Note: the PDK is modified. The flow below ran on IHP SG13G2 with a modified .lib file, in which the cells' delays, pin capacitances and power were randomly rescaled. The results are therefore not those of the original IHP SG13G2. The other PDK files (.lef, .gds, wire RC) are unchanged.

**src/rtl/mult_div_unit.sv**
```systemverilog
// mult_div_unit -- iterative HI/LO multiply/divide unit.
// One bit per cycle over WIDTH cycles on operand magnitudes, then a single
// sign-correction cycle. MULTU/MULT are always present; DIVU/DIV are only
// built when MULT_DIV_UNIT_DIV_EN is defined. Without that macro, a divide
// request completes immediately with done and leaves hi/lo untouched.
//
// state | meaning
// ------+---------------------------------------------------------------
// IDLE  | waiting for start
// RUN   | WIDTH iterations of shift-add multiply / restoring divide
// SIGN  | sign correction, hi/lo loaded on the exit edge
// DONE  | done pulse; start here issues the next op with no bubble
module mult_div_unit #(
    parameter int WIDTH = 32
) (
    input  logic             clk,
    input  logic             rst,
    input  logic             start,
    input  logic [1:0]       op,
    input  logic [WIDTH-1:0] src_a,
    input  logic [WIDTH-1:0] src_b,
    output logic             busy,
    output logic             done,
    output logic [WIDTH-1:0] hi,
    output logic [WIDTH-1:0] lo
);

    localparam int CW = $clog2(WIDTH + 1);
    localparam int PW = 2 * WIDTH;
    localparam logic [CW-1:0]    CNT_INIT = CW'(WIDTH);
    localparam logic [WIDTH-1:0] W_ONE    = WIDTH'(1);
    localparam logic [PW-1:0]    P_ONE    = PW'(1);

    typedef enum logic [1:0] {IDLE, RUN, SIGN, DONE} state_t;

    state_t           state, state_nx;
    logic             go_run;
    logic [CW-1:0]    cnt;
    logic [WIDTH-1:0] acc, mq, opd;
    logic             neg_a, neg_b;
    logic [WIDTH:0]   mul_sum;
    logic [WIDTH-1:0] acc_step, mq_step;
    logic [PW-1:0]    prod;
    logic [WIDTH-1:0] hi_nx, lo_nx;
`ifdef MULT_DIV_UNIT_DIV_EN
    logic             is_div;
    logic [WIDTH-1:0] a_q;
    logic [WIDTH:0]   div_shift, div_diff;
`endif

    function automatic logic [WIDTH-1:0] twos(input logic [WIDTH-1:0] v);
        return ~v + W_ONE;
    endfunction

    function automatic logic [WIDTH-1:0] mag(input logic [WIDTH-1:0] v, input logic sgn);
        return (sgn && v[WIDTH-1]) ? twos(v) : v;
    endfunction

    // State register.
    always_ff @(posedge clk or negedge rst) begin
        if (!rst) state <= IDLE;
        else      state <= state_nx;
    end

    // Next state, status outputs and operand-capture strobe.
    always_comb begin
        state_nx = state;
        busy     = 1'b0;
        done     = 1'b0;
        go_run   = 1'b0;
        case (state)
            IDLE, DONE: begin
                done = (state == DONE);
                if (start) begin
`ifdef MULT_DIV_UNIT_DIV_EN
                    state_nx = RUN;
                    go_run   = 1'b1;
`else
                    if (op[1]) begin
                        state_nx = DONE;
                    end else begin
                        state_nx = RUN;
                        go_run   = 1'b1;
                    end
`endif
                end else begin
                    state_nx = IDLE;
                end
            end
            RUN: begin
                busy = 1'b1;
                if (cnt == CW'(1)) state_nx = SIGN;
            end
            SIGN: begin
                busy     = 1'b1;
                state_nx = DONE;
            end
            default: state_nx = IDLE;
        endcase
    end

    // One iteration step: shift-add multiply, or restoring divide when enabled.
    always_comb begin
        mul_sum  = {1'b0, acc} + (mq[0] ? {1'b0, opd} : '0);
        acc_step = mul_sum[WIDTH:1];
        mq_step  = {mul_sum[0], mq[WIDTH-1:1]};
`ifdef MULT_DIV_UNIT_DIV_EN
        div_shift = {acc, mq[WIDTH-1]};
        div_diff  = div_shift - {1'b0, opd};
        if (is_div) begin
            acc_step = div_diff[WIDTH] ? div_shift[WIDTH-1:0] : div_diff[WIDTH-1:0];
            mq_step  = {mq[WIDTH-2:0], ~div_diff[WIDTH]};
        end
`endif
    end

    // Sign-corrected result; divide by zero bypasses correction entirely.
    always_comb begin
        prod           = {acc, mq};
        {hi_nx, lo_nx} = (neg_a ^ neg_b) ? (~prod + P_ONE) : prod;
`ifdef MULT_DIV_UNIT_DIV_EN
        if (is_div) begin
            if (opd == '0) begin
                hi_nx = a_q;
                lo_nx = '1;
            end else begin
                lo_nx = (neg_a ^ neg_b) ? twos(mq) : mq;
                hi_nx = neg_a ? twos(acc) : acc;
            end
        end
`endif
    end

    // Datapath: capture magnitudes on issue, iterate in RUN, load hi/lo out of SIGN.
    always_ff @(posedge clk or negedge rst) begin
        if (!rst) begin
            cnt   <= '0;
            acc   <= '0;
            mq    <= '0;
            opd   <= '0;
            neg_a <= 1'b0;
            neg_b <= 1'b0;
            hi    <= '0;
            lo    <= '0;
`ifdef MULT_DIV_UNIT_DIV_EN
            is_div <= 1'b0;
            a_q    <= '0;
`endif
        end else if (go_run) begin
            cnt   <= CNT_INIT;
            acc   <= '0;
            neg_a <= op[0] & src_a[WIDTH-1];
            neg_b <= op[0] & src_b[WIDTH-1];
`ifdef MULT_DIV_UNIT_DIV_EN
            is_div <= op[1];
            a_q    <= src_a;
            mq     <= op[1] ? mag(src_a, op[0]) : mag(src_b, op[0]);
            opd    <= op[1] ? mag(src_b, op[0]) : mag(src_a, op[0]);
`else
            mq  <= mag(src_b, op[0]);
            opd <= mag(src_a, op[0]);
`endif
        end else if (state == RUN) begin
            cnt <= cnt - CW'(1);
            acc <= acc_step;
            mq  <= mq_step;
        end else if (state == SIGN) begin
            hi <= hi_nx;
            lo <= lo_nx;
        end
    end

endmodule

```
**config.mk**
```make
export PLATFORM = ihp-sg13g2
export DESIGN_NAME = mult_div_unit
export DESIGN_NICKNAME = d
export VERILOG_FILES = /design/src/rtl/mult_div_unit.sv
export SDC_FILE = /design/constraint.sdc
export NUM_CORES = 1
export LEC_CHECK = 0
export BUFFER_PORTS_ARGS = -buffer_cell sg13g2_buf_2
export CAP_MARGIN = 30
export CORE_ASPECT_RATIO = 0.5
export CORE_MARGIN = 20
export CORE_UTILIZATION = 61
export DETAILED_ROUTE_END_ITERATION = 8
export LIB_FILES = /design/modified/sg13g2_stdcell_typ_1p20V_25C.lib
export PLACE_DENSITY = 0.81
export REMOVE_ABC_BUFFERS = 1
export SYNTH_ARGS = -nofsm -noshare
export SYNTH_HDL_FRONTEND = slang
export SYNTH_SLANG_ARGS = --single-unit
```
**constraint.sdc**
```tcl
create_clock -name clk -period 4.1 [get_ports clk]
set_clock_uncertainty 0.1 [all_clocks]
set_input_delay 0.205 -clock clk [delete_from_list [all_inputs] [get_ports clk]]
set_output_delay 0.205 -clock clk [all_outputs]
set_load 0.1 [all_outputs]
```
**ihp-sg13g2_excerpts/config.mk**
```make
# Excerpt of ihp-sg13g2/config.mk
# The design's config.mk overrides what is set with ?=.
export DONT_USE_CELLS += \
sg13g2_lgcp_1 \
sg13g2_sighold \
sg13g2_slgcp_1 \
sg13g2_dfrbp_2
export IO_PLACER_V ?= Metal2
export IO_PLACER_H ?= Metal3
export CORE_MARGIN ?= 17.5
export PLACE_DENSITY ?= 0.65
export MIN_ROUTING_LAYER    ?= Metal2
export MAX_ROUTING_LAYER    ?= Metal5
```
**ihp-sg13g2_excerpts/tech.lef**
```lef
# Excerpt of ihp-sg13g2/lef/sg13g2_tech.lef
LAYER Metal1
  TYPE ROUTING ;
  DIRECTION HORIZONTAL ;
  PITCH 0.42 ;
  WIDTH 0.16 ;
END Metal1
LAYER Metal2
  TYPE ROUTING ;
  DIRECTION VERTICAL ;
  PITCH 0.48 ;
  WIDTH 0.20 ;
END Metal2
LAYER Metal3
  TYPE ROUTING ;
  DIRECTION HORIZONTAL ;
  PITCH 0.42 ;
  WIDTH 0.20 ;
END Metal3
LAYER Metal4
  TYPE ROUTING ;
  DIRECTION VERTICAL ;
  PITCH 0.48 ;
  WIDTH 0.20 ;
END Metal4
LAYER Metal5
  TYPE ROUTING ;
  DIRECTION HORIZONTAL ;
  PITCH 0.42 ;
  WIDTH 0.20 ;
END Metal5
# Excerpt of ihp-sg13g2/lef/sg13g2_stdcell.lef
SITE CoreSite
  CLASS CORE ;
  SIZE 0.48 BY 3.78 ;
END CoreSite
```
**ihp-sg13g2_excerpts/setRC.tcl**
```tcl
# Excerpt of ihp-sg13g2/setRC.tcl
# kohm/um and pF/um, for estimates until the routed wires are extracted.
set_layer_rc -layer Metal2 -resistance 2.53519E-03 -capacitance 1.69121E-04
set_layer_rc -layer Metal3 -resistance 1.54329E-03 -capacitance 1.82832E-04
set_layer_rc -layer Metal4 -resistance 6.31424E-04 -capacitance 1.66454E-04
set_layer_rc -layer Metal5 -resistance 6.84051E-04 -capacitance 8.57431E-05
set_wire_rc -signal -resistance 2.07259E-03 -capacitance 1.73072E-04
set_wire_rc -clock -resistance 2.48603E-03 -capacitance 1.44812E-04
```
**ihp-sg13g2_excerpts/modified/cells.lib**
```liberty
/* modified .lib: these are not the original PDK's values */
/* An excerpt, not the whole library; the values are the modified ones that the flow read. It holds,
   for a selection of cell families, the type with the most total area after synthesis (run 1). It
   also covers part of the worst setup path after layout (run 1). Some of that path's arcs have
   their delay table, with only the index points near the path's slews and loads. Where several
   tables fit an arc's edges, the slowest sets its delay; tables that set no delay on this path are
   left out. Further tables are examples, with their first few index points only. Everything else is
   left out. */
/* /design/modified/sg13g2_stdcell_typ_1p20V_25C.lib (modified) */
library (sg13g2_stdcell_typ_1p20V_25C) {
  delay_model : table_lookup;
  capacitive_load_unit (1,pf);
  leakage_power_unit : "1pW";
  time_unit : "1ns";
  voltage_unit : "1V";
  input_threshold_pct_fall : 50;
  input_threshold_pct_rise : 50;
  nom_voltage : 1.2;
  output_threshold_pct_fall : 50;
  output_threshold_pct_rise : 50;
  slew_lower_threshold_pct_fall : 20;
  slew_lower_threshold_pct_rise : 20;
  slew_upper_threshold_pct_fall : 80;
  slew_upper_threshold_pct_rise : 80;
  power_lut_template (POWER_7x7ds1) {
    variable_1 : input_transition_time;
    variable_2 : total_output_net_capacitance;
  }
  lu_table_template (TIMING_DELAY_7x7ds1) {
    variable_1 : input_net_transition;
    variable_2 : total_output_net_capacitance;
  }
  power_lut_template (passive_POWER_7x1ds1) {
    variable_1 : input_transition_time;
  }
  cell (sg13g2_a221oi_1) {
    area : 14.5152;
    pin (Y) {
      direction : "output";
      function : "!((A1*A2)+(B1*B2)+C1)";
      max_capacitance : 0.3;
      timing () {
        related_pin : "B2";
        timing_sense : negative_unate;
        timing_type : combinational;
        when : "(A1 * !A2 * B1 * !C1)";
        cell_rise (TIMING_DELAY_7x7ds1) {
          index_1 ("0.0186, 0.0966, 0.174, 0.3294");
          index_2 ("0.001, 0.0234, 0.039");
          values ( \
            "0.149197, 0.426591, 0.617373", \
            "0.189411, 0.46925, 0.660495", \
            "0.21891, 0.506434, 0.697911", \
            "0.264182, 0.578225, 0.773215" \
          );
        }
      }
    }
    pin (A1) {
      direction : "input";
      capacitance : 0.00350053;
    }
    pin (A2) {
      direction : "input";
      capacitance : 0.00354291;
    }
    pin (B1) {
      direction : "input";
      capacitance : 0.00345095;
    }
    pin (B2) {
      direction : "input";
      capacitance : 0.0035643;
    }
    pin (C1) {
      direction : "input";
      capacitance : 0.00336996;
    }
  }
  cell (sg13g2_a22oi_1) {
    area : 10.8486;
    cell_leakage_power : 188.856;
    pin (Y) {
      direction : "output";
      function : "!((A1*A2)+(B1*B2))";
      max_capacitance : 0.3;
    }
    pin (A1) {
      direction : "input";
      capacitance : 0.00366226;
    }
    pin (A2) {
      direction : "input";
      capacitance : 0.00365291;
    }
    pin (B1) {
      direction : "input";
      capacitance : 0.00358469;
    }
    pin (B2) {
      direction : "input";
      capacitance : 0.00355816;
    }
  }
  cell (sg13g2_and2_1) {
    area : 9.072;
    cell_leakage_power : 225.68;
    pin (X) {
      direction : "output";
      function : "(A*B)";
      max_capacitance : 0.3;
      timing () {
        related_pin : "A";
        timing_sense : positive_unate;
        timing_type : combinational;
        cell_rise (TIMING_DELAY_7x7ds1) {
          index_1 ("0.0186, 0.0966, 0.174");
          index_2 ("0.001, 0.0234");
          values ( \
            "0.0669605, 0.136433", \
            "0.0994721, 0.169927", \
            "0.120807, 0.192097" \
          );
        }
      }
    }
    pin (A) {
      direction : "input";
      capacitance : 0.00310192;
    }
    pin (B) {
      direction : "input";
      capacitance : 0.00309407;
    }
  }
  cell (sg13g2_buf_1) {
    area : 7.2576;
    cell_leakage_power : 143.412;
    pin (X) {
      direction : "output";
      function : "A";
      max_capacitance : 0.3;
      timing () {
        related_pin : "A";
        timing_sense : positive_unate;
        timing_type : combinational;
        cell_rise (TIMING_DELAY_7x7ds1) {
          index_1 ("0.0966, 0.174, 0.3294, 0.6408, 1.263");
          index_2 ("0.001, 0.0234, 0.039");
          values ( \
            "0.0804851, 0.144751, 0.187089", \
            "0.100674, 0.165656, 0.207913", \
            "0.128921, 0.196623, 0.2388", \
            "0.166894, 0.241538, 0.283353", \
            "0.218018, 0.305717, 0.347457" \
          );
        }
      }
    }
    pin (A) {
      direction : "input";
      capacitance : 0.00230866;
    }
  }
  cell (sg13g2_dfrbpq_1) {
    area : 48.9888;
    cell_leakage_power : 500.306;
    pin (Q) {
      direction : "output";
      function : "IQ";
      max_capacitance : 0.3;
      timing () {
        related_pin : "CLK";
        timing_sense : non_unate;
        timing_type : rising_edge;
        cell_rise (TIMING_DELAY_7x7ds1) {
          index_1 ("0.0186, 0.0966, 0.174");
          index_2 ("0.0234, 0.039, 0.0648");
          values ( \
            "0.301316, 0.360226, 0.457969", \
            "0.353195, 0.412262, 0.509519", \
            "0.38794, 0.446993, 0.544234" \
          );
        }
      }
    }
    pin (CLK) {
      direction : "input";
      capacitance : 0.00271429;
      internal_power () {
        rise_power (passive_POWER_7x1ds1) {
          index_1 ("0.0186, 0.0966");
          values ( \
            "0.0130352, 0.0125794" \
          );
        }
      }
    }
    pin (D) {
      direction : "input";
      capacitance : 0.00139123;
    }
    pin (RESET_B) {
      direction : "input";
      capacitance : 0.00498493;
    }
    ff (IQ,IQN) {
      clear : "RESET_B'";
      clocked_on : "CLK";
      next_state : "D";
    }
  }
  cell (sg13g2_inv_1) {
    area : 5.4432;
    cell_leakage_power : 66.7834;
    pin (Y) {
      direction : "output";
      function : "!(A)";
      max_capacitance : 0.3;
      timing () {
        related_pin : "A";
        timing_sense : negative_unate;
        timing_type : combinational;
        cell_rise (TIMING_DELAY_7x7ds1) {
          index_1 ("0.0186, 0.0966, 0.174");
          index_2 ("0.001, 0.0234");
          values ( \
            "0.0185082, 0.0764072", \
            "0.0358501, 0.114641", \
            "0.0445134, 0.144927" \
          );
        }
      }
    }
    pin (A) {
      direction : "input";
      capacitance : 0.0028101;
    }
  }
  cell (sg13g2_mux2_1) {
    area : 18.144;
    cell_leakage_power : 305.46;
    pin (X) {
      direction : "output";
      function : "(!S*A0)+(S*A1)";
      max_capacitance : 0.3;
      timing () {
        related_pin : "A0";
        timing_sense : positive_unate;
        timing_type : combinational;
        cell_rise (TIMING_DELAY_7x7ds1) {
          index_1 ("0.0186, 0.0966, 0.174");
          index_2 ("0.001, 0.0234");
          values ( \
            "0.100314, 0.189982", \
            "0.145406, 0.235497", \
            "0.176091, 0.267316" \
          );
        }
      }
    }
    pin (A0) {
      direction : "input";
      capacitance : 0.00328105;
    }
    pin (A1) {
      direction : "input";
      capacitance : 0.00340384;
    }
    pin (S) {
      direction : "input";
      capacitance : 0.00595937;
    }
  }
  cell (sg13g2_nand2_1) {
    area : 7.2576;
    cell_leakage_power : 140.555;
    pin (Y) {
      direction : "output";
      function : "!(A*B)";
      max_capacitance : 0.3;
      internal_power () {
        related_pin : "B";
        rise_power (POWER_7x7ds1) {
          index_1 ("0.0186, 0.0966, 0.174");
          index_2 ("0.001, 0.0234, 0.039");
          values ( \
            "0.00209078, 0.00224892, 0.00222247", \
            "0.00192727, 0.00210301, 0.00210858", \
            "0.00205197, 0.00203692, 0.00207669" \
          );
        }
      }
    }
    pin (A) {
      direction : "input";
      capacitance : 0.00380943;
    }
    pin (B) {
      direction : "input";
      capacitance : 0.00393112;
    }
  }
  cell (sg13g2_nand3_1) {
    area : 9.072;
    pin (Y) {
      direction : "output";
      function : "!(A*B*C)";
      max_capacitance : 0.3;
      timing () {
        related_pin : "B";
        timing_sense : negative_unate;
        timing_type : combinational;
        cell_fall (TIMING_DELAY_7x7ds1) {
          index_1 ("0.0186, 0.0966, 0.174");
          index_2 ("0.001, 0.0234, 0.039");
          values ( \
            "0.0485165, 0.171665, 0.256296", \
            "0.0721638, 0.202989, 0.288047", \
            "0.0877576, 0.231696, 0.318239" \
          );
        }
      }
    }
    pin (A) {
      direction : "input";
      capacitance : 0.0038013;
    }
    pin (B) {
      direction : "input";
      capacitance : 0.00397253;
    }
    pin (C) {
      direction : "input";
      capacitance : 0.0039325;
    }
  }
  cell (sg13g2_nor2_1) {
    area : 7.2576;
    cell_leakage_power : 178.286;
    pin (Y) {
      direction : "output";
      function : "!(A+B)";
      max_capacitance : 0.3;
    }
    pin (A) {
      direction : "input";
      capacitance : 0.00361841;
    }
    pin (B) {
      direction : "input";
      capacitance : 0.00347368;
    }
  }
  cell (sg13g2_nor3_2) {
    area : 16.3296;
    pin (Y) {
      direction : "output";
      function : "!(A+B+C)";
      max_capacitance : 0.6;
      timing () {
        related_pin : "B";
        timing_sense : negative_unate;
        timing_type : combinational;
        cell_fall (TIMING_DELAY_7x7ds1) {
          index_1 ("0.0966, 0.174, 0.3294");
          index_2 ("0.001, 0.0468");
          values ( \
            "0.0567234, 0.134723", \
            "0.0728634, 0.173015", \
            "0.0943668, 0.230873" \
          );
        }
      }
    }
    pin (A) {
      direction : "input";
      capacitance : 0.00685403;
    }
    pin (B) {
      direction : "input";
      capacitance : 0.00684464;
    }
    pin (C) {
      direction : "input";
      capacitance : 0.0066305;
    }
  }
  cell (sg13g2_o21ai_1) {
    area : 9.072;
    cell_leakage_power : 145.636;
    pin (Y) {
      direction : "output";
      function : "!((A1+A2)*B1)";
      max_capacitance : 0.3;
      timing () {
        related_pin : "A1";
        timing_sense : negative_unate;
        timing_type : combinational;
        cell_fall (TIMING_DELAY_7x7ds1) {
          index_1 ("0.0186, 0.0966");
          index_2 ("0.001, 0.0234, 0.039");
          values ( \
            "0.0532941, 0.162592, 0.23701", \
            "0.084194, 0.203038, 0.277995" \
          );
        }
      }
      internal_power () {
        related_pin : "B1";
        rise_power (POWER_7x7ds1) {
          index_1 ("0.0186, 0.0966, 0.174");
          index_2 ("0.001, 0.0234, 0.039");
          values ( \
            "0.00253743, 0.0033069, 0.00329548", \
            "0.00230764, 0.00295326, 0.00301165", \
            "0.0025298, 0.00273652, 0.00294082" \
          );
        }
      }
    }
    pin (A1) {
      direction : "input";
      capacitance : 0.00337155;
    }
    pin (A2) {
      direction : "input";
      capacitance : 0.0033406;
    }
    pin (B1) {
      direction : "input";
      capacitance : 0.00320963;
    }
  }
  cell (sg13g2_or2_1) {
    area : 9.072;
    cell_leakage_power : 136.725;
    pin (X) {
      direction : "output";
      function : "(A+B)";
      max_capacitance : 0.3;
      timing () {
        related_pin : "A";
        timing_sense : positive_unate;
        timing_type : combinational;
        cell_rise (TIMING_DELAY_7x7ds1) {
          index_1 ("0.0186, 0.0966");
          index_2 ("0.001, 0.0234, 0.039");
          values ( \
            "0.0445297, 0.0966494, 0.130961", \
            "0.073889, 0.126422, 0.160776" \
          );
        }
      }
    }
    pin (A) {
      direction : "input";
      capacitance : 0.00353031;
    }
    pin (B) {
      direction : "input";
      capacitance : 0.00328488;
    }
  }
  cell (sg13g2_xnor2_1) {
    area : 14.5152;
    cell_leakage_power : 204.505;
    pin (Y) {
      direction : "output";
      function : "!(A^B)";
      max_capacitance : 0.3;
    }
    pin (A) {
      direction : "input";
      capacitance : 0.00736454;
    }
    pin (B) {
      direction : "input";
      capacitance : 0.00666569;
    }
  }
  cell (sg13g2_xor2_1) {
    area : 14.5152;
    pin (X) {
      direction : "output";
      function : "(A^B)";
      max_capacitance : 0.3;
      timing () {
        related_pin : "B";
        timing_sense : non_unate;
        timing_type : combinational;
        cell_rise (TIMING_DELAY_7x7ds1) {
          index_1 ("0.0186, 0.0966");
          index_2 ("0.0234, 0.039, 0.0648");
          values ( \
            "0.173961, 0.259633, 0.401014", \
            "0.204533, 0.290629, 0.432505" \
          );
        }
      }
    }
    pin (A) {
      direction : "input";
      capacitance : 0.0075263;
    }
    pin (B) {
      direction : "input";
      capacitance : 0.00672765;
    }
  }
}
```
Results with the modified .lib:
After elaboration in Yosys (flattened, before gate mapping)
Index checks and enable logic that the tools add are counted.

storage, ports and cells
  memories = 0
  bits of input ports = 69
  output and inout bits = 66
  logic and storage cells = 53
  bits in writable memories = 0
  register bits after elaboration = 170
  ROM bits = 0
  bits in latches = 0

operators by class
  shifts and indexed selects = 0
  divide/modulo/power cells = 0
  magnitude comparators = 0
  multiplexer cells = 19
  $mul = 0
  reductions and logical operators = 7
  add/subtract/negate cells = 5
  equality and inequality tests = 5
  bitwise operators = 8

operator list
  kind                                                                count
  32-bit 2-to-1 mux                                                   7
  32-bit by 1-bit adder with 32-bit output, second input constant     2
  64-bit by 1-bit adder with 64-bit output, second input constant     1
  64-bit 2-to-1 mux                                                   1
  32-bit inverter                                                     2
  64-bit inverter                                                     1
  32-bit by 32-bit adder with 33-bit output                           1
  6-bit 2-to-1 mux                                                    2
  6-bit by 1-bit == test with 1-bit output, second input constant     1
  2-bit 2-to-1 mux                                                    3
  2-bit case mux with 3 select lines                                  1
  6-bit by 1-bit subtractor with 6-bit output, second input constant  1
  1-bit 2-to-1 mux                                                    5
  2-bit == test, second input constant                                2
  2-bit OR reduction                                                  2
  3-bit AND reduction                                                 1
  1-bit bitwise AND                                                   2
  2-bit by 1-bit == test with 1-bit output, second input constant     1
  1-bit logical AND                                                   2
  2-bit zero test                                                     1
  2-bit != test, second input constant                                1
  1-bit inverter                                                      2
  2-bit nonzero test                                                  1
  1-bit XOR                                                           1

Depth between registers and ports, before layout
Gate-level depths: netlist (run 1).

  depth after elaboration = 5
  mapped depth = 19
  gate-level depth less buffers = 14

Worst setup path after synthesis (run 1)
OpenSTA, ideal clock, no wires.

  path kind = reg2reg
  from = reg acc[7]
  to = reg acc[30]
  cell stages (with the launch flop) = 17
  arrival = 2.832 ns
  path buffers = 2
  setup time = 0.171 ns
  required time = 3.829 ns
  period minus slack after synthesis = 3.104 ns
  path slack = 0.996 ns
  path through = dfrbpq_1 buf_16 a21o_1 nand3_1 nand4_1 a22oi_1 a21oi_2 a221oi_1 o21ai_1 buf_4 a221oi_1 a21o_2 nand4_1 a221oi_1 a21oi_2 o21ai_1 nand3_1

on the way
  longest elaborated chain between the ends = 3

RTL lines
  element                                    RTL line  text
  start: declaration                         39        logic [WIDTH-1:0] acc, mq, opd;
  start signal: assignment                   165       acc <= acc_step;
  32-bit by 32-bit adder with 33-bit output  104       mul_sum = {1'b0, acc} + (mq[0] ? {1'b0, opd} : '0);
  32-bit 2-to-1 mux                          163       end else if (state == RUN) begin
  32-bit 2-to-1 mux                          149       end else if (go_run) begin

No other way between the ends. The select of a mux whose other input is x is not followed.
A chain may end at the register's enable or synchronous reset.

Final worst setup path (run 1)
  from = reg mq[0]
  to = reg acc[30]

on the way
  longest elaborated chain between the ends = 4

RTL lines
  element                                    RTL line  text
  start: declaration                         39
  start signal: assignment                   160       mq <= mag(src_b, op[0]);
  start signal: assignment                   166       mq <= mq_step;
  32-bit 2-to-1 mux                          104
  32-bit by 32-bit adder with 33-bit output  104
  32-bit 2-to-1 mux                          163
  32-bit 2-to-1 mux                          149

No other way between the ends. The select of a mux whose other input is x is not followed.

Cells and area after synthesis (run 1), for the excerpt's cell types
instances and area
  library cell                   count  area of all instances (µm²)
  dfrbpq_1                       170    8328.1
  o21ai_1                        252    2286.1
  nand2_1                        241    1749.1
  xnor2_1                        116    1683.8
  xor2_1                         72     1045.1
  buf_1                          124    899.9
  nor2_1                         97     704.0
  a22oi_1                        53     575.0
  inv_1                          72     391.9
  and2_1                         40     362.9
  nand3_1                        40     362.9
  a221oi_1                       17     246.8
  or2_1                          27     244.9
  mux2_1                         8      145.2
  nor3_2                         3      49.0
  types not in the excerpt (21)  238    2659.9
  total                          1570   21734.5

Slew, load and delay along the final worst setup path (run 1)
Extracted parasitics: loads include the wires, and delays are computed at the effective capacitance, not at the whole load.

start of the path
  path kind = reg2reg
  launch clock arrival = 0.3547 ns

arcs
  library cell  timing arc  edge in and out  wire delay to the input (ns)  slew at the input (ns)  fanout  load capacitance (pF)  arc delay (ns)
  dfrbpq_1      CLK to Q    rise to rise     0.0000                        0.0268                  8       0.0602                 0.4453
  buf_1         A to X      rise to rise     0.0016                        0.3372                  6       0.0329                 0.2233
  nand2_2       A to Y      rise to fall     0.0002                        0.1368                  1       0.0112                 0.0769
  xor2_1        B to X      fall to rise     0.0002                        0.0591                  3       0.0239                 0.1923
  nor3_2        B to Y      rise to fall     0.0004                        0.2116                  2       0.0088                 0.0967
  a22oi_1       B1 to Y     fall to rise     0.0001                        0.0668                  3       0.0181                 0.2491
  a21oi_2       A2 to Y     rise to fall     0.0001                        0.2564                  4       0.0192                 0.2137
  a221oi_1      B1 to Y     fall to rise     0.0003                        0.1363                  1       0.0053                 0.2386
  buf_1         A to X      rise to rise     0.0001                        0.1852                  3       0.0168                 0.1487
  o21ai_1       A1 to Y     rise to fall     0.0001                        0.0764                  1       0.0037                 0.0901
  buf_1         A to X      fall to fall     0.0000                        0.0659                  8       0.0368                 0.1536
  a221oi_1      B2 to Y     fall to rise     0.0004                        0.1158                  1       0.0093                 0.3015
  a21o_2        B1 to X     rise to rise     0.0002                        0.2533                  3       0.0145                 0.2181
  nand4_1       C to Y      rise to fall     0.0002                        0.0695                  2       0.0114                 0.1633
  a221oi_1      A1 to Y     fall to rise     0.0001                        0.1604                  2       0.0120                 0.3504
  a21oi_2       A2 to Y     rise to fall     0.0001                        0.3039                  2       0.0100                 0.1885
  o21ai_1       A2 to Y     fall to rise     0.0001                        0.1116                  1       0.0057                 0.1460
  nand3_1       B to Y      rise to fall     0.0001                        0.1167                  1       0.0017                 0.0802

at the end point
  arrival = 3.9350 ns
  required time = 4.1925 ns
  path slack = 0.2575 ns

Results with the modified .lib:
==> key figures, run 1 <==
STA
  • Tmin final: 3840 ps
  • Max Slew Vio Count: 0
  • RSZ-0062 raised after global routing: false
  • Setup violations, final: 0
  • Worst slew margin: 79.1%
  • Period utilisation layout: 93.7%
  • Final hold violation count: 0
  • Actual slew at the worst max-slew pin: 525 ps
  • F_max: 0.260 GHz
  • Max-fanout violation count: 1
  • Hold Slack: 18.7 ps

Die
  • Core Rows: 34
  • Die width: 307 µm
  • I/O Pins: 135
  • DIE AREA: 53300 µm²
  • Core Area: 34200 µm²
  • Die Y-Extent: 173 µm
  • Tapcells: 0
  • Starting density of the core: 63.5%

Worst setup path
  • Slowest stage cell, crit path: dfrbpq_1
  • WS Path Type: reg -> reg
  • Crit-path max FO: 8
  • Arrival time worst endpoint: 3930 ps
  • Worst path max stage delay: 450 ps
  • Worst path required time: 4190 ps
  • CP endpoint kind: flop
  • Startpoint Class: flop
  • Worst-path cell chain: buf_1, nand2_2, xor2_1, nor3_2, a22oi_1, a21oi_2, a221oi_1, buf_1, o21ai_1, buf_1, a221oi_1, a21o_2, nand4_1, a221oi_1, a21oi_2, o21ai_1, nand3_1

Routing
  • Post-route ant nets: 0
  • Via/cell ratio: 6.60
  • Post-Route WL: 48100 µm
  • # DRC: 0
  • Post-DR wirelength/cell: 26.7 µm
  • Drt first pass iters: 5
  • Vias: 11900
  • Detailed Route Iter0 Violations: 813

Logic synthesis
  • Synthesized instance count: 1570
  • Synth Register Bits: 170
  • Register area share after synthesis: 38.3%
  • YS warnings: 1
  • Avg Inst Size Synth: 13.8 µm²
  • Post-synthesis cell type with the largest combined area: dfrbpq_1
  • Synth unique cells: 36
  • Top post-synthesis cells by area: dfrbpq_1 38%, o21ai_1 11%, nand2_1 8.0%
  • Mapped cell area: 21700 µm²
  • Ys flop type: dfrbpq_1
  • Share of the synthesized area in the top cell type: 38.3%

Clock tree
  • Clock root cell: buf_8
  • CTS Buf Count: 49
  • CTS tree: built
  • Worst skew pair latency: 360 ps
  • H-tree depth: 5
  • Maximum buffer depth of the clock tree: 3
  • Number of setup buffers added after CTS: 0
  • Clock sinks: 170
  • Reg clk slew, reported paths: 30 ps

Layout
  • Fin nets: 1864
  • Multi-input combinational cell area: 11700 µm²
  • P&R area growth vs syn: 15.0%
  • FF+latch area: 8330 µm²
  • Share of layout cells above drive strength 1: 11.1%
  • Most common cell after layout, fill and taps aside: o21ai_1
  • Most frequent cells in the layout: 252 x o21ai_1, 241 x nand2_1, 170 x dfrbpq_1
  • Inserted Diodes: 0
  • # fillers: 1557
  • Final Util: 73.0%

Global route
  • Number of global-route vias before repair: 11300
  • Global route total overflow: 0
  • Wire length of the first global-routing pass: 75400 µm
  • GRT Total Usage: 11.5%
  • Initial antenna violation count: 0
  • Largest net degree at the start of global routing: 17

Place
  • Placer Congestion: 0.502
  • Port-buffer cells: 134
  • Detailed Place HPWL: 36500 µm

Outcome
  • Status: complete, but fails checks
  • Failing checks: max-fanout violations

Power
  • PwrDens: 475 nW/µm²
  • Worst vdd ir: 7.73 mV
  • Leak pwr: 996 nW

Job
  • Max-cap violation count: 0

Min path
  • Worst hold path class: in -> reg
synth_stat cells, types with 9 or more instances:
cell and instances:
a21o_1 14, a21oi_1 51, a221oi_1 17, a22oi_1 53
and2_1 40, buf_1 124, buf_2 11, buf_4 11
dfrbpq_1 170, inv_1 72, nand2_1 241, nand2b_1 22
nand3_1 40, nand3b_1 9, nand4_1 17, nor2_1 97
nor2b_1 15, nor3_1 31, nor4_1 14, o21ai_1 252
or2_1 27, or4_1 13, xnor2_1 116, xor2_1 72
cells by family (layout without fill, tap and decap cells):
kind of cell	after synthesis	in the layout	share of synthesized area (%)
mux	8	8	0.668
buf+inv	222	455	7.67
compound gates	391	391	17.5
xor+xnor	188	188	12.6
simple gates	591	591	23.3
flops	170	170	38.3
sequential cells by signal, summed over array words and instances (netlist names):
register,flops
acc,32
hi,32
lo,32
mq,32
opd,32
cnt,6
state,2
neg_a,1
neg_b,1
timing repair:
action | in CTS | in global routing
hold buffers | 41 | 0
endpoints found under the hold margin | 41 | 0
resized for setup | 0 | 0
path summary, 6_finish.rpt:
| kind | endpoint | start | depth (start not counted) | slack [ps] |
|---|---|---|---|---|
| max reg2reg | acc[30] | mq[0] | 17 | 260 |
| min in group asynchronous | mq[15] | rst | 1 | 40 |
| min | opd[27] | src_a[27] | 3 | 20 |
| min reg2reg | lo[11] | lo[11] | 2 | 270 |
| max | acc[30] | mq[0] | 17 | 260 |
| max in group asynchronous | opd[14] | rst | 6 | 2660 |
stage by stage:
stage / cells / power [mW] / TNS [ps] / worst slack [ps] / cell area (µm²)
5_1_grt: 1803 / 12.4 / 0 / 22.6 / 25000
3_5_place_dp: 1703 / 9.16 / 0 / 398 / 22800
6_report: 1803 / 11.9 / 0 / 258 / 25000
3_3_place_gp: 1703 / 9.02 / 0 / 556 / 22800
4_1_cts: 1803 / 11.8 / 0 / 370 / 25000
2_1_floorplan: 1420 / 7.89 / -15650 / -596 / 20500
layout make-up:
| cell class | count | share of cell area, % |
|---|---|---|
| flip-flops and latches | 170 | 33.3 |
| repair buffers | 324 | 11.9 |
| clock buffers | 49 | 6.02 |
| multi-input cells | 1178 | 47.0 |
| inverters | 72 | 1.57 |
| clock inverters | 10 | 0.218 |
critical path, delay by kind of cell, from the launching register on:
family / cells / cell delay [ps]
compound gates: 9 / 2000
buf+inv: 3 / 520
xor+xnor: 1 / 190
flops: 1 / 450
simple gates: 4 / 420
per-layer routing:
metal	up-vias	wire (µm)	track usage, %	share of wire, %
Metal1	5844	-	-	-
Metal2	5492	24800	30.1	52
Metal3	561	19900	17.0	41
Metal4	6	3360	0.448	7.0
Metal5	-	36	0	0.075
power by group:
part / switching (mW) / internal (mW) / total, mW
clock network: 0.580 / 2.03 / 2.61
registers: 0.518 / 3.84 / 4.36
logic: 3.03 / 1.88 / 4.91
total: 4.12 / 7.76 / 11.9
Note: power is estimated with default switching activity, not from simulation.
==> run 2, diff against run 1 <==
CORE_UTILIZATION = 63   (was 61)
GPL_TIMING_DRIVEN = 0   (was default)
PLACE_DENSITY = 0.84   (was 0.81)
clock period = 4.7 ns   (was 4.1 ns; I/O delays follow)
Results with the modified .lib:
==> run 2 against run 1 <==
- the run still ends with max-fanout violations unresolved
- first-iteration DRC count rose by 11%
- flip-flop and latch count did not move
- global-route usage rose by 1.1 points
- critical path depth rose by 4
- worst hold slack improved by 4.8 ps
- setup slack improved by 110 ps
==> key figures, run 2 (synthesis results as in run 1) <==
Worst setup path
  • Startpoint Class: flop
  • Worst flop-to-flop path endpoint: acc[30]
  • Reg2Reg Depth: 21
  • Crit-path max FO: 8
  • CP startpoint: mq[0]
  • RR Startpoint: mq[0]
  • R2r setup slk: 360 ps
  • Critical Path Most Common Cell: buf_1
  • Arrival time worst endpoint: 4420 ps
  • Worst-path cell chain: buf_1, buf_1, buf_1, inv_1, buf_1, buf_1, nor2_1, a22oi_1, a21oi_2, a221oi_1, o21ai_1, buf_2, buf_1, buf_1, o21ai_1, or2_1, nand4_1, a221oi_1, a21oi_2, o21ai_1, nand3_1
  • CP endpoint kind: flop
  • Crit-path leading delay family: compound AO/OA/AOI/OAI gates
  • Worst path max stage delay: 380 ps
  • Slowest stage cell, crit path: a221oi_1
  • WS Path Type: reg -> reg
  • Buf/Inv on CP: 9
  • Worst path required time: 4790 ps

Layout
  • Share of layout cells above drive strength 1: 11.1%
  • P&R area growth vs syn: 13.5%
  • Most frequent cells in the layout: 252 x o21ai_1, 241 x nand2_1, 176 x buf_1
  • Inserted Diodes: 0
  • Most common cell after layout, fill and taps aside: o21ai_1
  • # fillers: 1446
  • Fin nets: 1860

Global route
  • Global routing's busiest layer: Metal2
  • GRT Total Usage: 12.6%
  • Global route total overflow: 0
  • Number of global-route vias before repair: 11600
  • Global routing usage on Metal2: 33.3%
  • Initial antenna violation count: 0
  • Wire length of the first global-routing pass: 78900 µm
  • Metal4 Resource Use GR: 1.18%
  • GR Util Metal3: 18.2%
  • Largest net degree at the start of global routing: 17

Clock tree
  • CTS tree: built
  • H-tree depth: 5
  • PostCTS Resize Cnt: 0
  • Worst skew pair latency: 360 ps
  • Clock sinks: 170
  • Maximum buffer depth of the clock tree: 3
  • Reg clk slew, reported paths: 30 ps
  • Clock root cell: buf_8
  • CTS Buf Count: 49

Die
  • DIE AREA: 51900 µm²
  • Tapcells: 0
  • Starting density of the core: 64.5%
  • Die width: 303 µm
  • I/O Pins: 135
  • Core Area: 33700 µm²
  • Die Y-Extent: 171 µm
  • Core Rows: 34

STA
  • Final worst setup slack: 365 ps
  • Final hold violation count: 0
  • RSZ-0062 raised after global routing: false
  • Period utilisation layout: 92.2%
  • Actual slew at the worst max-slew pin: 707 ps
  • Max Slew Vio Count: 0
  • Setup TNS: 0 ps
  • Tmin final: 4340 ps
  • Setup violations, final: 0
  • Max-fanout violation count: 1
  • Worst slew margin: 71.8%
  • F_max: 0.231 GHz

Place
  • Placer Congestion: 0.504
  • Pre-CTS WS: 71.2 ps
  • Detailed Place HPWL: 37800 µm
  • Port-buffer cells: 134

Routing
  • Post-route ant nets: 0
  • Post-Route WL: 51200 µm
  • Detailed Route Iter0 Violations: 899
  • Via/cell ratio: 6.89
  • Drt first pass iters: 5
  • Vias: 12400
  • Post-DR wirelength/cell: 28.4 µm
  • # DRC: 0

Job
  • Max-cap violation count: 0

Min path
  • Hold Path Depth: 3
  • Hold Path Origin: src_a[22]
  • Worst hold path endpoint: opd[22]
  • Worst hold path class: in -> reg

Power
  • PwrDens: 424 nW/µm²
  • Worst vdd ir: 9.18 mV
  • Leak pwr: 986 nW
  • Tot Pwr: 10.5 mW

Outcome
  • Status: complete, but fails checks
  • Failing checks: max-fanout violations
## run 2: cell count changes in the layout (fill, tap and decap cells not counted), sizes merged
| cell | previous run | this run |
|---|---|---|
| buf | 332 | 361 |
| dlygate4sd3 | 41 | 8 |
## run 2: report_power, final
group          switching [mW]  internal (mW)  total [mW]
Combinational            2.76           1.65        4.42
Clock                   0.517           1.77        2.29
Sequential              0.406           3.35        3.76
## run 2: final cells by class
type / instances / area [µm²] / area share [%]
clock buffers: 49 / 1500 / 6.10
multi-input cells: 1178 / 11700 / 47.6
flip-flops and latches: 170 / 8330 / 33.8
inverters: 72 / 392 / 1.59
clock inverters: 10 / 54.4 / 0.221
repair buffers: 320 / 2640 / 10.7
## run 2: routing by layer
layer	part of all wire, %	routed length [µm]
Metal2	49	25200
Metal5	0.34	173
Metal3	40	20700
Metal4	10	5140
## run 2: repair_timing
action | 4_1_cts | 5_1_grt
endpoints found under the hold margin | 7 | 1
setup buffers | 0 | 8
endpoints found under the setup margin | 0 | 4
hold buffers | 7 | 1
## run 2: through the flow
stage / utilization [%] / std cells / hold slack [ps] / area [µm²]
after global placement: 64.4 / 1554 / 254 / 21700
after floorplan: - / 1420 / 267 / 20500
after detailed placement: 68.0 / 1724 / 259 / 22900
after CTS: 73.0 / 1790 / 0.499 / 24600
after global routing: 73.2 / 1799 / 6.06 / 24700
final: 73.2 / 1799 / 23.5 / 24700
## run 2: worst max-delay path by stage
stage,cells past startpoint,slack (ps),endpoint
final,21,360,acc[30]
after global routing,18,50,acc[29]
after floorplan,9,4,cnt[5]
after CTS,18,60,acc[30]
after detailed placement,18,70,acc[30]
after global placement,9,-1560,cnt[5]
## run 2: worst register-to-register path, stage delays in order, from the launching register on
cell,delay [ps]
dfrbpq_1,220
buf_1,130
buf_1,170
buf_1,210
inv_1,150
buf_1,250
buf_1,260
nor2_1,100
a22oi_1,300
a21oi_2,240
a221oi_1,370
o21ai_1,120
buf_2,120
buf_1,90
buf_1,90
o21ai_1,150
or2_1,120
nand4_1,150
a221oi_1,380
a21oi_2,210
o21ai_1,140
nand3_1,90
==> run 3, diff against run 2 <==
PLACE_DENSITY = 0.86   (was 0.84)
Results with the modified .lib:
==> run 3 against run 2 <==
- the flow still finishes with violations (max-fanout violations)
- flip-flop and latch count unchanged
- sequential power about the same
- combinational power increased by 0.9%
- setup slack got worse by 93 ps
- critical path depth decreased by 1
- global-route usage increased by 0.54 points
- design area decreased by 0.34%
- critical endpoint unchanged
==> key figures, run 3 (synthesis results as in run 1) <==
Die
  • DIE AREA: 51900 µm²
  • Die Y-Extent: 171 µm
  • Core Rows: 34
  • Die width: 303 µm
  • Core Area: 33700 µm²
  • I/O Pins: 135
  • Starting density of the core: 64.5%
  • Tapcells: 0

Global route
  • Initial antenna violation count: 0
  • GRT Total Usage: 13.2%
  • Global route total overflow: 0
  • Largest net degree at the start of global routing: 17
  • Number of global-route vias before repair: 11500
  • Wire length of the first global-routing pass: 81300 µm

Clock tree
  • CTS tree: built
  • Clock sinks: 170
  • Clock root cell: buf_8
  • Maximum buffer depth of the clock tree: 3
  • Reg clk slew, reported paths: 30 ps
  • CTS Buf Count: 49
  • H-tree depth: 5
  • Worst skew pair latency: 370 ps

Worst setup path
  • Worst path required time: 4790 ps
  • RR Startpoint: mq[0]
  • WS Path Type: reg -> reg
  • Reg2Reg Depth: 20
  • Crit-path max FO: 8
  • Worst flop-to-flop path endpoint: acc[30]
  • CP endpoint kind: flop
  • R2r setup slk: 270 ps
  • Startpoint Class: flop
  • Arrival time worst endpoint: 4520 ps

STA
  • Final hold violation count: 0
  • Tmin final: 4430 ps
  • Worst slew margin: 71.8%
  • Max-fanout violation count: 1
  • RSZ-0062 raised after global routing: false
  • Max Slew Vio Count: 0
  • F_max: 0.226 GHz
  • Hold Slack: 16.4 ps
  • Actual slew at the worst max-slew pin: 706 ps
  • Setup violations, final: 0
  • Period utilisation layout: 94.2%

Min path
  • Worst hold path class: in -> reg
  • Worst hold path endpoint: opd[7]
  • Hold Path Origin: src_a[7]
  • Hold Path Depth: 3

Power
  • Worst vdd ir: 8.81 mV
  • Sw Pwr: 3.76 mW
  • Leak pwr: 999 nW
  • Clock network fraction of total power: 21.8%
  • PwrDens: 428 nW/µm²
  • Int Pwr: 6.77 mW
  • Sw frac: 35.7%
  • Sequential share of power: 35.8%
  • Gate power share: 42.3%

Routing
  • Drt first pass iters: 8
  • Post-Route WL: 53200 µm
  • Via/cell ratio: 7.03
  • Post-DR wirelength/cell: 29.7 µm
  • Post-route ant nets: 0
  • Detailed Route Iter0 Violations: 1219
  • Vias: 12600
  • # DRC: 0

Layout
  • Most common cell after layout, fill and taps aside: o21ai_1
  • Most frequent cells in the layout: 252 x o21ai_1, 241 x nand2_1, 170 x dfrbpq_1
  • Inserted Diodes: 0
  • Fin nets: 1851
  • Share of layout cells above drive strength 1: 11.2%
  • Final Util: 73.0%
  • P&R area growth vs syn: 13.1%

Job
  • Max-cap violation count: 0

Place
  • Detailed Place HPWL: 38100 µm
  • Port-buffer cells: 134
  • Placer Congestion: 0.508

Outcome
  • Failing checks: max-fanout violations
  • Status: complete, but fails checks
==> run 3: cell count changes in the layout (fill, tap and decap cells not counted) <==
cell           change
buf_1              -7
dlygate4sd3_1      -2
==> run 3: timing repair <==
item / CTS / global route
resized for setup: 0 / 0
hold buffers: 6 / 0
hold endpoints to repair: 6 / 0
endpoints found under the setup margin: 0 / 4
setup buffers: 0 / 6
==> run 3: worst max path at each step <==
| stage | depth (start not counted) | start | to |
|---|---|---|---|
| floorplan | 9 | state[1] | cnt[5] |
| global placement | 9 | state[1] | cnt[5] |
| detailed placement | 19 | mq[0] | acc[29] |
| CTS | 19 | mq[0] | acc[29] |
| global route | 20 | mq[0] | acc[30] |
| finish | 20 | mq[0] | acc[30] |
==> run 3: critical path, stage by stage (launching register included) <==
cell      delay [ps]
dfrbpq_1         220
buf_1            150
buf_1            150
buf_1            180
inv_1            150
buf_1            270
buf_1            270
nor2_1           100
a22oi_1          250
a21oi_2          230
a221oi_1         410
o21ai_1          140
buf_2            140
buf_1             80
a221oi_1         230
a21o_2           210
nand4_1          160
a221oi_1         390
a21oi_2          200
o21ai_1          140
nand3_1          100
==> run 3: area by class of cell <==
| type | count | area (µm²) |
|---|---|---|
| clock buffers | 49 | 1500 |
| clock inverters | 10 | 54.4 |
| fillers | 1438 | 9100 |
| inverters | 72 | 392 |
| multi-input cells | 1178 | 11700 |
| flip-flops and latches | 170 | 8330 |
| repair buffers | 311 | 2560 |
==> run 3: metal layers <==
metal	routed length, µm	global-route usage [%]	share of wire [%]	vias to the layer above
Metal1	-	-	-	5829
Metal2	25300	35.4	48	5763
Metal3	20900	18.1	39	969
Metal4	6770	1.73	13	28
Metal5	195	0	0.37	-
==> run 3: through the flow <==
stage,setup slack [ps],power [mW],setup TNS (ps),cells,cell area [µm²]
2_1_floorplan,4.24,6.88,0,1420,20500
3_3_place_gp,-1520,7.83,-72950,1554,21700
3_5_place_dp,258,8.07,0,1719,22900
4_1_cts,236,10.4,0,1784,24500
5_1_grt,60.4,10.9,0,1790,24600
6_report,271,10.5,0,1790,24600
==> run 3: power by group through the flow <==
| stage | Combinational, mW | Clock (mW) | Sequential [mW] |
|---|---|---|---|
| floorplan | 2.30 | 0 | 4.58 |
| global placement | 3.90 | 0 | 3.93 |
| detailed placement | 4.31 | 0 | 3.76 |
| CTS | 4.39 | 2.29 | 3.76 |
| global route | 4.74 | 2.36 | 3.81 |
| finish | 4.46 | 2.30 | 3.77 |
